<file path="src/rtl/mips_pkg.sv">
// Shared types and constants for the MIPS front end.
package mips_pkg;

  typedef enum logic [1:0] {
    IDLE  = 2'd0,
    FETCH = 2'd1,
    VALID = 2'd2
  } fetch_state_t;

  localparam logic [31:0] DEFAULT_RESET_PC = 32'h0000_0000;
  localparam logic [31:0] PC_INCR          = 32'd4;

endpackage

</file>
<file path="src/rtl/instr_fetch_next_pc_sel.sv">
// Next-PC selection for the fetch stage: jump > taken branch > sequential.
module next_pc_sel
  import mips_pkg::*;
(
  input  logic [31:0] pc_plus4,
  input  logic [31:0] imm,
  input  logic [25:0] jump_target,
  input  logic        jump,
  input  logic        branch_taken,
  output logic [31:0] next_pc
);

  // Word offset; the shift drops imm[31:30], which are redundant sign bits.
  logic [31:0] br_off;
  assign br_off = imm << 2;

  always_comb begin
    next_pc = pc_plus4;
    if (jump)
      next_pc = {pc_plus4[31:28], jump_target, 2'b00};
    else if (branch_taken)
      next_pc = pc_plus4 + br_off;
  end

endmodule

</file>
<file path="src/rtl/instr_fetch.sv">
// Instruction fetch stage: holds the PC, fetches over req/ack and hands the
// word to decode, advancing the PC when decode accepts it.
module instr_fetch
  import mips_pkg::*;
#(
  parameter logic [31:0] RESET_PC = DEFAULT_RESET_PC
) (
  input  logic        clk,
  input  logic        rst,
  output logic        imem_req,
  output logic [31:0] imem_addr,
  input  logic        imem_ack,
  input  logic [31:0] imem_rdata,
  output logic [31:0] instr,
  output logic [31:0] instr_pc,
  output logic [31:0] pc_plus4,
  output logic        instr_valid,
  input  logic        stall,
  input  logic        branch_taken,
  input  logic [31:0] imm,
  input  logic        jump,
  input  logic [25:0] jump_target
);

  fetch_state_t state_q, state_d;
  logic [31:0]  pc_q, pc_d;
  logic [31:0]  instr_q, instr_d;
  logic [31:0]  instr_pc_q, instr_pc_d;
  logic         valid_q, valid_d;
  logic [31:0]  next_pc;

  assign imem_addr   = pc_q;
  assign instr       = instr_q;
  assign instr_pc    = instr_pc_q;
  assign instr_valid = valid_q;
  assign pc_plus4    = instr_pc_q + PC_INCR;

  next_pc_sel u_next_pc_sel (
    .pc_plus4     (pc_plus4),
    .imm          (imm),
    .jump_target  (jump_target),
    .jump         (jump),
    .branch_taken (branch_taken),
    .next_pc      (next_pc)
  );

  always_comb begin
    state_d    = state_q;
    pc_d       = pc_q;
    instr_d    = instr_q;
    instr_pc_d = instr_pc_q;
    valid_d    = valid_q;
    imem_req   = 1'b0;
    case (state_q)
      IDLE: state_d = FETCH;
      FETCH: begin
        imem_req = 1'b1;
        if (imem_ack) begin
          instr_d    = imem_rdata;
          instr_pc_d = pc_q;
          valid_d    = 1'b1;
          state_d    = VALID;
        end
      end
      VALID: begin
        if (!stall) begin
          pc_d    = {next_pc[31:2], 2'b00};
          valid_d = 1'b0;
          state_d = FETCH;
        end
      end
      default: state_d = IDLE;
    endcase
  end

  always_ff @(posedge clk) begin
    if (rst) begin
      state_q    <= IDLE;
      pc_q       <= {RESET_PC[31:2], 2'b00};
      instr_q    <= '0;
      instr_pc_q <= '0;
      valid_q    <= 1'b0;
    end else begin
      state_q    <= state_d;
      pc_q       <= pc_d;
      instr_q    <= instr_d;
      instr_pc_q <= instr_pc_d;
      valid_q    <= valid_d;
    end
  end

endmodule

</file>
<file path="config.mk">
export PLATFORM = ihp-sg13g2
export DESIGN_NAME = instr_fetch
export DESIGN_NICKNAME = d
export VERILOG_FILES = /design/src/rtl/mips_pkg.sv /design/src/rtl/instr_fetch_next_pc_sel.sv /design/src/rtl/instr_fetch.sv
export SDC_FILE = /design/constraint.sdc
export NUM_CORES = 1
export LEC_CHECK = 0
export BUFFER_PORTS_ARGS = -buffer_cell sg13g2_buf_2
export CAP_MARGIN = 15
export CORE_MARGIN = 24
export CORE_UTILIZATION = 30
export CTS_CLUSTER_SIZE = 8
export DETAILED_ROUTE_END_ITERATION = 8
export MAX_ROUTING_LAYER = Metal4
export PLACE_DENSITY = 0.59
export SETUP_SLACK_MARGIN = 0.2
export SYNTH_ARGS = -nofsm -noshare
export SYNTH_HDL_FRONTEND = slang
export SYNTH_SLANG_ARGS = --single-unit
export TNS_END_PERCENT = 50
</file>
<file path="constraint.sdc">
create_clock -name clk -period 4.95 [get_ports clk]
set_input_delay 1.485 -clock clk [delete_from_list [all_inputs] [get_ports clk]]
set_output_delay 1.485 -clock clk [all_outputs]
set_load 0.03 [all_outputs]
</file>
Yosys cells after proc, flatten, opt, wreduce, memory -nomap -nowiden

Index checks and enable logic that the tools add are counted.

Equality and inequality tests: 4
Multiplexer cells: 9
Bitwise gates (word level): 1
Reductions and logical operators: 6
Add/sub/neg operators: 2

Operator list:

| kind                                                 | number |
|---|---|
| 2-to-1 mux 32 bit                                    | 2 |
| adder 32 x 3 -> 32 bit (second input constant)       | 1 |
| adder 32 bit                                         | 1 |
| case mux 2 bit (3 select lines)                      | 1 |
| AND reduction 2 bit                                  | 3 |
| 2-to-1 mux 2 bit                                     | 2 |
| != test 2 bit (second input constant)                | 2 |
| 2-to-1 mux 1 bit                                     | 3 |
| AND reduction 3 bit                                  | 1 |
| equality test 2 x 1 -> 1 bit (second input constant) | 1 |
| equality test 2 bit (second input constant)          | 1 |
| logical NOT 2 bit                                    | 1 |
| case mux 1 bit (2 select lines)                      | 1 |
| nonzero test 2 bit                                   | 1 |
| NOT 1 bit                                            | 1 |

Output and inout bits: 130
Register bits after elaboration: 95

Longest topological paths before layout

Gate-level depths: netlist of the first run.

Word-level depth: 4
Depth in mapped cells: 27
Gate-level depth less buffers: 23

Modules after synthesis

From an unflattened synthesis of the first run, not the netlist that was laid out.

Cells, all modules: 897
Area total of the unflattened synthesis: 12,065.6 µm²

By module, submodules not included:

| module      | instances | sequential area each (µm²) | cells each | area an instance (µm²) |
|---|---|---|---|---|
| instr_fetch | 1         | 4,653.9                    | 507        | 8,130.3 |
| next_pc_sel | 1         | 0.0                        | 390        | 3,935.2 |

Least setup slack after synthesis of the first run

OpenSTA, ideal clock, no wires.

Path kind: input port to flip-flop
Start point: input imm[0]
End point: register pc_q[31], in the netlist imem_addr[31]
Path buffers: 1
Stages on the path: 23
Data arrival time: 4.428 ns
Setup slack: 0.398 ns
Required time: 4.825 ns
Setup time: 0.125 ns
Cell sequence: buf_4 > nor3_1 > or4_1 > o21ai_1 > nand4_1 > a22oi_1 > a221oi_1 > a21o_1 > o21ai_1 > a21oi_1 > a221oi_1 > a21oi_2 > o21ai_1 > a22oi_1 > a221oi_1 > nand4_1 > nand4_1 > a22oi_1 > nor2_2 > xor2_1 > a21o_2 > nand3_1 > a21oi_2

Longest elaborated chain between the ends: 3

Ends and longest elaborated chain:

| what                 | RTL line                      | RTL |
|---|---|---|
| start, declared      | instr_fetch.sv:20             | `input logic [31:0] imm,` |
| adder 32 bit         | instr_fetch_next_pc_sel.sv:22 | `next_pc = pc_plus4 + br_off;` |
| 2-to-1 mux 32 bit    | instr_fetch_next_pc_sel.sv:21 | `else if (branch_taken)` |
| 2-to-1 mux 32 bit    | instr_fetch_next_pc_sel.sv:19 | `if (jump)` |
| end signal, assigned | instr_fetch.sv:79             | `pc_q <= {RESET_PC[31:2], 2'b00};` |
| end signal, assigned | instr_fetch.sv:85             | `pc_q <= pc_d;` |
| end, declared        | instr_fetch.sv:26             | `logic [31:0] pc_q, pc_d;` |

Every way passes these cells.
A chain may end at the register's enable or synchronous reset.

Worst setup path after layout of the first run

Start point: input imm[1]
End point: register pc_q[31], in the netlist imem_addr[31]

The elaborated chain is that of the path after synthesis.

==> results.py, run 1 <==
metrics = {
    "floorplanning": {
        "die-area_sq_mm": 0.06848,
        "core_area_sq_mm": 0.04441,
        "num_io_pins": 226,
        "die_h_um": 261.7,
        "taps": 0,
        "num_rows": 55,
        "initial_core_util_pct": 30.85,
        "die_w_um": 261.7,
    },
    "critical_path": {
        "r2r_end": "imem_addr[31]$_SDFFE_PP0P_",
        "crit_fanout": 5,
        "startpoint_type": "primary input",
        "r2r_start": "instr_pc[4]$_SDFFE_PP0P_",
        "path_class": "in2reg",
        "slowest_delay_ns": 0.24,
        "ff2ff_setup_slack_ns": 0.84,
        "critPathSlowestCell": "or4_1",
        "cp_common_cell": "o21ai_1",
        "cp-end-kind": "flip-flop",
        "ff2ff_path_depth": 27,
        "crit_required_ns": 5.12,
        "critPathArrivalTime_ns": 4.81,
    },
    "power": {
        "power_mw": 2.009,
        "p_per_area_mw_per_mm2": 118.5,
        "ir_worst_vdd_mv": 3.410,
        "p_leak_nw": 1777,
    },
    "drt": {
        "wirelength_metal2_um": 19800,
        "drtAntennaViolNets": 0,
        "drc": 0,
        "metal3_length_um": 16600,
        "vias_per_cell": 5.598,
        "vias": 7809,
        "dr.pass1.iters": 4,
        "metal4WireLength_um": 768,
        "wl_um": 37160,
        "top_layer": "Metal4",
        "wl_per_cell_um": 26.64,
        "drtIter0Drc": 421,
    },
    "layout": {
        "finalNonFillerCells": 1395,
        "final_nets": 1492,
        "final_cell_mix": "221 x nand2_1, 218 x buf_2, 129 x a21oi_1",
        "n_fill_cell": 2950,
        "seq_area_sq_mm": 0.004654,
        "diodes": 0,
        "area_growth_pct": 23.84,
        "drive_gt1_share_pct": 18.35,
        "final_common_cell": "nand2_1",
        "stdcell_area_sq_mm": 0.01696,
        "multi_input_area_sq_mm": 0.007789,
        "final_util_pct": 38.20,
    },
    "logic_synthesis": {
        "yosysUniqueCellTypes": 42,
        "yosys_warnings": 1,
        "synth_compound_area_share_pct": 17.22,
        "yosys.area.top_type": "dfrbpq_1",
        "synthXorXnorAreaFrac_pct": 10.07,
        "synth.avg_cell_area_sq_um": 12.95,
        "synth_cells": 1058,
        "synth_mux_area_share_pct": 0.6623,
        "synth_top_flop_cell": "dfrbpq_1",
        "yosysTopAreaCellShare_pct": 33.97,
        "ys_seq_area_share_pct": 33.97,
        "synth-simple-area-share_pct": 28.76,
        "synth_comb_area_leader": "simple AND/OR/NAND/NOR gates",
        "mappedNetlistArea_sq_mm": 0.01370,
        "synthTopCellsByArea": "dfrbpq_1 34%, nand2_1 12%, a21oi_1 8.6%, xnor2_1 6.6%, o21ai_1 5.0%",
        "ys_ff_latch": 95,
    },
    "place": {
        "dpl_worst_slack_ns": -0.1926,
        "dpl_cell_area_sq_mm": 0.01596,
        "gp_congestion": 0.6895,
        "io_buffers": 217,
        "dp.cells": 1357,
        "place_hpwl_um": 31080,
    },
    "clock_tree": {
        "htreeDepth": 4,
        "cts_buffers": 17,
        "cts-root-buf": "buf_8",
        "cts_num_sinks": 95,
        "cts_tree": "done",
        "ctsHoldBuffers": 0,
        "clock_latency_ns": 0.30,
        "clockBufferDepth": 2,
        "cts.reportedPaths.clkPinSlew_ns": 0.03,
    },
    "sta": {
        "hold_violations": 0,
        "setup_slack_ns": 0.3144,
        "rsz0062_at_grt": "yes",
        "maxSlewHeadroom_pct": 76.96,
        "worst_pin_slew_ns": 0.5777,
        "clock_skew_ns": 0.003305,
        "timing.final.crit_share_pct": 93.65,
        "slew_viol_final": 0,
        "max_freq_mhz": 215.7,
        "finalSetupViolations": 0,
        "whs_ns": 0.2954,
        "finalSetupTns_ns": 0,
        "fin_crit_ns": 4.636,
        "drv_fanout": 1,
    },
    "grt": {
        "grt_pass1_vias": 7899,
        "grt_first_pass_wirelength_um": 55580,
        "gr-total-overflow": 0,
        "grt_antenna_before_repair": 0,
        "grt.total_usage_pct": 9.779,
        "grt_max_degree": 17,
    },
    "worst_hold_path": {
        "hp-start": "instr[27]$_SDFFE_PP0P_",
        "hold_end": "instr[27]$_SDFFE_PP0P_",
        "min_path_type": "reg2reg",
        "hold_depth": 2,
    },
    "flow_run": {
        "max-cap-violations": 0,
    },
    "run_status": {
        "failed_checks": "max-fanout violations",
        "outcome": "complete, but fails checks",
    },
}
repair_timing:
action | 4_1_cts | 5_1_grt
pin swaps | 1 | 27
cloned | 0 | 0
gates resized for setup | 0 | 10
setup buffers | 1 | 19
setup endpoints to repair | 1 | 3
registers in the layout, indices dropped and copies added (netlist names):
name / count
imem_addr: 30
instr_valid: 1
instr: 32
instr_pc: 30
state_q: 2
worst max path at each step:
stage / startpoint / end / slack (ns) / depth (start not counted)
4_1_cts: imm[0] / imem_addr[31]$_SDFFE_PP0P_ / 0.24 / 25
3_5_place_dp: imm[0] / imem_addr[31]$_SDFFE_PP0P_ / -0.19 / 24
6_report: imm[1] / imem_addr[31]$_SDFFE_PP0P_ / 0.31 / 28
2_1_floorplan: imm[0] / imem_addr[31]$_SDFFE_PP0P_ / 0.40 / 23
5_1_grt: imm[2] / imem_addr[31]$_SDFFE_PP0P_ / 0.13 / 26
3_3_place_gp: imm[0] / imem_addr[31]$_SDFFE_PP0P_ / -0.13 / 24
final cells by class:
class / count / area share [%]
multi-input cells: 822 / 45.91
inverters: 30 / 0.9733
repair buffers: 329 / 16.91
tie cells: 101 / 4.321
clock inverters: 1 / 0.03209
clock buffers: 17 / 4.417
flip-flops and latches: 95 / 27.43
synth_stat cells, drive strengths merged, types with 13 or more instances:
cell type	n
a22oi	14
o21ai	75
xor2	33
nand2	222
nand3	28
nor3	35
and2	22
xnor2	62
inv	30
a21oi	132
a221oi	13
nor2	88
or2	15
dfrbpq	95
nand4	19
buf	108
cells by family (layout without fill, tap and decap cells):
kind of cell / after synthesis / after routing
compound gates: 244 / 244
xor+xnor: 95 / 95
buf+inv: 139 / 377
flops: 95 / 95
mux: 5 / 5
other cells: 2 / 101
simple gates: 478 / 478
layer usage:
layer	vias up	global-route usage [%]
Metal1	4169	-
Metal2	3531	17.35
Metal5	-	-
Metal4	0	0.1006
Metal3	109	11.44
worst max-delay path: cells and delay by family:
family / cells / cell delay [ns]
and+or+nand+nor: 7 / 0.74
AOI/OAI and AO/OA: 14 / 1.76
xor gates and xnor gates: 1 / 0.13
buffers and inverters: 6 / 0.71
where the power goes:
part	switching [mW]	internal (mW)
sequential	0.00854	1.07
clock	0.238	0.484
combinational	0.132	0.0797
total	0.379	1.63
No activity file was read; power rests on OpenSTA's default activity.
==> run 2: changes to the inputs <==
CELL_PAD_IN_SITES_DETAIL_PLACEMENT = 0   (was default)
CELL_PAD_IN_SITES_GLOBAL_PLACEMENT = 2   (was default)
PLACE_DENSITY = 0.85   (was 0.59)
==> run 2 against run 1 <==
The flow still finishes with violations (max-fanout violations). Worst setup slack gained 0.11 ns. Total power grew 0.19%. Clock-buffer cell count is the same. Sequential share of layout area is essentially flat. Die area is the same. Critical path type unchanged. Critical endpoint unchanged. Largest cell class unchanged.
==> results.py, run 2 (synthesis results as in run 1) <==
metrics = {
    "sta": {
        "slew_viol_final": 0,
        "hold_violations": 0,
        "drv_fanout": 1,
        "setup_slack_ns": 0.4261,
        "maxSlewHeadroom_pct": 80.89,
        "worst_pin_slew_ns": 0.4792,
        "max_freq_mhz": 221.1,
        "timing.final.crit_share_pct": 91.39,
        "clock_skew_ns": 0.005107,
        "finalSetupViolations": 0,
        "fin_crit_ns": 4.524,
        "whs_ns": 0.2950,
        "rsz0062_at_grt": "yes",
    },
    "power": {
        "p_leak_nw": 1774,
        "ir_worst_vdd_mv": 2.539,
        "power_mw": 2.013,
        "intPower_mw": 1.630,
        "p_clk_share_pct": 36.0,
        "comb_power_share_pct": 10.7,
        "swShare_pct": 18.96,
        "p_per_area_mw_per_mm2": 118.5,
        "power_frac_seq_pct": 53.3,
        "p_switching_mw": 0.3817,
    },
    "clock_tree": {
        "clockBufferDepth": 2,
        "htreeDepth": 4,
        "clock_latency_ns": 0.30,
        "cts_buffers": 17,
        "cts.reportedPaths.clkPinSlew_ns": 0.03,
        "cts_tree": "done",
        "cts_num_sinks": 95,
        "cts-root-buf": "buf_8",
    },
    "layout": {
        "drive_gt1_share_pct": 18.53,
        "n_fill_cell": 2971,
        "multi_input_area_sq_mm": 0.007796,
        "diodes": 0,
        "final_cell_mix": "220 x nand2_1, 220 x buf_2, 128 x a21oi_1",
        "largest_reg_flops": 32,
        "stdcell_area_sq_mm": 0.01699,
        "final_nets": 1489,
        "area_growth_pct": 24.03,
        "seq_area_sq_mm": 0.004654,
    },
    "worst_hold_path": {
        "hold_end": "instr[27]$_SDFFE_PP0P_",
        "min_path_type": "reg2reg",
        "hold_depth": 2,
        "hp-start": "instr[27]$_SDFFE_PP0P_",
    },
    "critical_path": {
        "critical_path_depth": 27,
        "startpoint_type": "primary input",
        "cp-end-kind": "flip-flop",
        "critPathSlowestCell": "or4_1",
        "crit_fanout": 4,
        "r2r_end": "imem_addr[31]$_SDFFE_PP0P_",
        "r2r_start": "instr_pc[4]$_SDFFE_PP0P_",
        "slowest_delay_ns": 0.24,
        "path_delay_family": "compound AO/OA/AOI/OAI gates",
        "ff2ff_setup_slack_ns": 0.94,
        "path_class": "in2reg",
        "critPathArrivalTime_ns": 4.70,
        "path_buf_inv": 5,
        "ff2ff_path_depth": 26,
        "crit_required_ns": 5.12,
    },
    "flow_run": {
        "max-cap-violations": 0,
    },
    "drt": {
        "vias_per_cell": 5.611,
        "dr.pass1.iters": 4,
        "drtIter0Drc": 392,
        "wl_um": 38550,
        "drtAntennaViolNets": 0,
        "vias": 7811,
        "wl_per_cell_um": 27.69,
        "drc": 0,
    },
    "grt": {
        "gr-total-overflow": 0,
        "grt_first_pass_wirelength_um": 57230,
        "grt_pass1_vias": 8026,
        "grt.total_usage_pct": 10.13,
        "grt_max_degree": 17,
        "grt_antenna_before_repair": 0,
    },
    "place": {
        "dpl_cell_area_sq_mm": 0.01598,
        "dpl_worst_slack_ns": -0.04694,
        "gp_congestion": 0.7010,
        "place_hpwl_um": 32080,
        "io_buffers": 217,
    },
    "run_status": {
        "failed_checks": "max-fanout violations",
        "outcome": "complete, but fails checks",
    },
    "floorplanning": {
        "die-area_sq_mm": 0.06848,
        "core_area_sq_mm": 0.04441,
        "taps": 0,
        "num_io_pins": 226,
        "die_w_um": 261.7,
        "num_rows": 55,
        "initial_core_util_pct": 30.85,
        "die_h_um": 261.7,
    },
}
## run 2: cell types whose count changed in the layout (fill, tap and decap cells not counted), sizes merged
cell  delta
buf      -3
## run 2: how the worst max path moves through the flow
stage,from,to,slack [ns]
finish,imm[2],imem_addr[31]$_SDFFE_PP0P_,0.43
global route,imm[2],imem_addr[22]$_SDFFE_PP0P_,0.13
CTS,imm[0],imem_addr[31]$_SDFFE_PP0P_,0.27
detailed placement,imm[0],imem_addr[31]$_SDFFE_PP0P_,-0.05
global placement,imm[0],imem_addr[31]$_SDFFE_PP0P_,0.02
floorplan,imm[0],imem_addr[31]$_SDFFE_PP0P_,0.40
## run 2: metrics by stage
step                setup TNS [ns]  std cells  utilization (%)
floorplan                        0       1157                -
global placement                 0       1360            35.98
detailed placement        -0.04694       1360            35.98
CTS                              0       1378            37.68
global route                     0       1392            38.26
finish                           0       1392            38.26
## run 2: power groups by stage
stage          Sequential (mW)  Clock [mW]  Combinational [mW]
2_1_floorplan             1.10           0               0.120
3_3_place_gp              1.08           0               0.208
3_5_place_dp              1.08           0               0.209
4_1_cts                   1.07       0.742               0.210
5_1_grt                   1.08       0.770               0.238
6_report                  1.07       0.725               0.215
## run 2: tightest hold or removal path, cell delays in order (launching register included)
cell and delay (ns):
dfrbpq_1 0.17, nand2_1 0.03, a21oi_1 0.05
## run 2: timing repair
action                     CTS  global route
hold buffers                 0             0
resized for setup            0            15
setup endpoints to repair    0             5
setup buffers                0            14
## run 2: area by class of cell
| type | instances | area share [%] |
|---|---|---|
| inverters | 30 | 0.9718 |
| tie cells | 101 | 4.314 |
| multi-input cells | 822 | 45.89 |
| flip-flops and latches | 95 | 27.39 |
| clock inverters | 1 | 0.03204 |
| repair buffers | 326 | 16.99 |
| clock buffers | 17 | 4.411 |
## run 2: layer usage
| metal | vias up | global-route usage [%] | wire length, um |
|---|---|---|---|
| Metal5 | - | - | 0 |
| Metal1 | 4162 | - | - |
| Metal4 | 0 | 0 | 466 |
| Metal2 | 3571 | 17.47 | 20300 |
| Metal3 | 78 | 12.31 | 17770 |
==> run 3: changes to the inputs <==
PLACE_DENSITY = 0.88   (was 0.85)
clock period = 3.9 ns   (was 4.95 ns; I/O delays follow)
==> run 3 against run 2 <==
The run ends with max-fanout violations, negative setup slack unresolved. Via count up 7.0%. Non-clock buffer count grew 130. Critical path depth grew 23. Largest power group unchanged. Largest cell class unchanged. Total power increased by 29%. Critical endpoint is now imem_addr[4]$_SDFFE_PP0P_. Hold slack improved by 0.0022 ns.
==> results.py, run 3 (synthesis results as in run 1) <==
metrics = {
    "run_status": {
        "outcome": "complete, but fails checks",
        "failed_checks": "max-fanout violations, negative setup slack",
    },
    "place": {
        "io_buffers": 217,
        "gp_congestion": 0.7007,
        "dpl_worst_slack_ns": -0.6435,
        "dp.cells": 1431,
        "place_hpwl_um": 32320,
        "dpl_cell_area_sq_mm": 0.01655,
    },
    "sta": {
        "max_freq_mhz": 221.4,
        "finalSetupViolations": 12,
        "maxSlewHeadroom_pct": 72.20,
        "rsz0062_at_grt": "yes",
        "timing.final.crit_share_pct": 115.8,
        "slew_viol_final": 0,
        "clock_skew_ns": 0.004628,
        "setup_slack_ns": -0.6161,
        "drv_fanout": 1,
        "finalSetupTns_ns": -2.953,
        "fin_crit_ns": 4.516,
        "worst_pin_slew_ns": 0.6970,
        "hold_violations": 0,
    },
    "critical_path": {
        "ff2ff_setup_slack_ns": 0.14,
        "path_class": "in2reg",
        "ff2ff_path_depth": 48,
        "cp_common_cell": "buf_1",
        "critPathArrivalTime_ns": 4.68,
        "crit_fanout": 3,
        "critical_path_depth": 50,
        "crit_required_ns": 4.07,
        "slowest_delay_ns": 0.13,
        "path_buf_inv": 41,
        "cp-end-kind": "flip-flop",
        "startpoint_type": "primary input",
        "path_delay_family": "buffers and inverters",
        "critPathSlowestCell": "o21ai_1",
    },
    "clock_tree": {
        "clock_latency_ns": 0.30,
        "ctsHoldBuffers": 0,
        "cts.reportedPaths.clkPinSlew_ns": 0.03,
        "htreeDepth": 4,
        "cts_num_sinks": 95,
        "cts_buffers": 17,
        "clockBufferDepth": 2,
        "cts_tree": "done",
        "cts-root-buf": "buf_8",
    },
    "grt": {
        "gr-total-overflow": 0,
        "grt_max_degree": 17,
        "grt_antenna_before_repair": 0,
        "grt.total_usage_pct": 10.48,
        "grt_first_pass_wirelength_um": 59800,
        "grt_pass1_vias": 8507,
    },
    "layout": {
        "area_growth_pct": 32.21,
        "stdcell_area_sq_mm": 0.01811,
        "final_cell_mix": "242 x buf_2, 220 x nand2_1, 206 x buf_1",
        "final_nets": 1619,
        "final_common_cell": "buf_2",
        "drive_gt1_share_pct": 20.04,
        "largest_reg_flops": 32,
        "diodes": 0,
        "finalNonFillerCells": 1522,
    },
    "floorplanning": {
        "die_h_um": 261.7,
        "die_w_um": 261.7,
        "taps": 0,
        "initial_core_util_pct": 30.85,
        "num_io_pins": 226,
        "core_area_sq_mm": 0.04441,
        "num_rows": 55,
        "die-area_sq_mm": 0.06848,
    },
    "worst_hold_path": {
        "min_path_type": "reg2reg",
        "hold_depth": 2,
    },
    "power": {
        "p_per_area_mw_per_mm2": 142.9,
        "ir_worst_vdd_mv": 3.672,
        "power_mw": 2.588,
        "p_leak_nw": 1708,
    },
    "drt": {
        "dr.pass1.iters": 5,
        "vias": 8355,
        "wl_um": 39870,
        "metal3_length_um": 18460,
        "wirelength_metal2_um": 20220,
        "wl_per_cell_um": 26.20,
        "drc": 0,
        "vias_per_cell": 5.489,
        "drtAntennaViolNets": 0,
        "drtIter0Drc": 540,
        "metal4WireLength_um": 1194,
    },
    "flow_run": {
        "max-cap-violations": 0,
    },
}
## run 3: final cells by class
cell class,count,area (sq um)
fillers,2941,26300
multi-input cells,822,7876
flip-flops and latches,95,4665
repair buffers,456,3917
clock buffers,17,749.3
tie cells,101,733.0
inverters,30,165.1
clock inverters,1,5.443
## run 3: layer usage
layer | vias to the layer above | global-route usage (%) | share of wire, %
Metal1 | 4422 | - | -
Metal2 | 3761 | 17.84 | 51
Metal3 | 172 | 12.79 | 46
Metal4 | 0 | 0.1761 | 3.0
Metal5 | - | - | 0
## run 3: metrics by stage
step | hold WS [ns] | util (%)
5_1_grt | 0.3148 | 40.78
4_1_cts | 0.3005 | 40.38
2_1_floorplan | 0.3434 | -
3_5_place_dp | 0.2920 | 37.26
3_3_place_gp | 0.2856 | 37.26
6_report | 0.2972 | 40.78
## run 3: timing repair
item	CTS	global route
endpoints found under the setup margin	14	23
resized for setup	18	29
pin swaps	43	37
setup buffers	64	9
cloned	0	0
## run 3: path summary, 6_finish.rpt
check                         endpoint                     start
max          imem_addr[4]$_SDFFE_PP0P_                    imm[0]
min              instr[0]$_SDFFE_PP0P_     instr[0]$_SDFFE_PP0P_
max reg2reg  imem_addr[4]$_SDFFE_PP0P_  instr_pc[2]$_SDFFE_PP0P_
min reg2reg      instr[0]$_SDFFE_PP0P_     instr[0]$_SDFFE_PP0P_
## run 3: power breakdown
part / internal (mW) / switching (mW) / total (mW)
registers: 1.35 / 0.0119 / 1.36
clock network: 0.614 / 0.309 / 0.925
logic: 0.121 / 0.178 / 0.299
## run 3: tightest hold or removal path: cells and delay by family, from the launching register on
kind,cells,cell delay [ns]
AOI/OAI and AO/OA,1,0.05
DFF,1,0.17
and+or+nand+nor,1,0.03
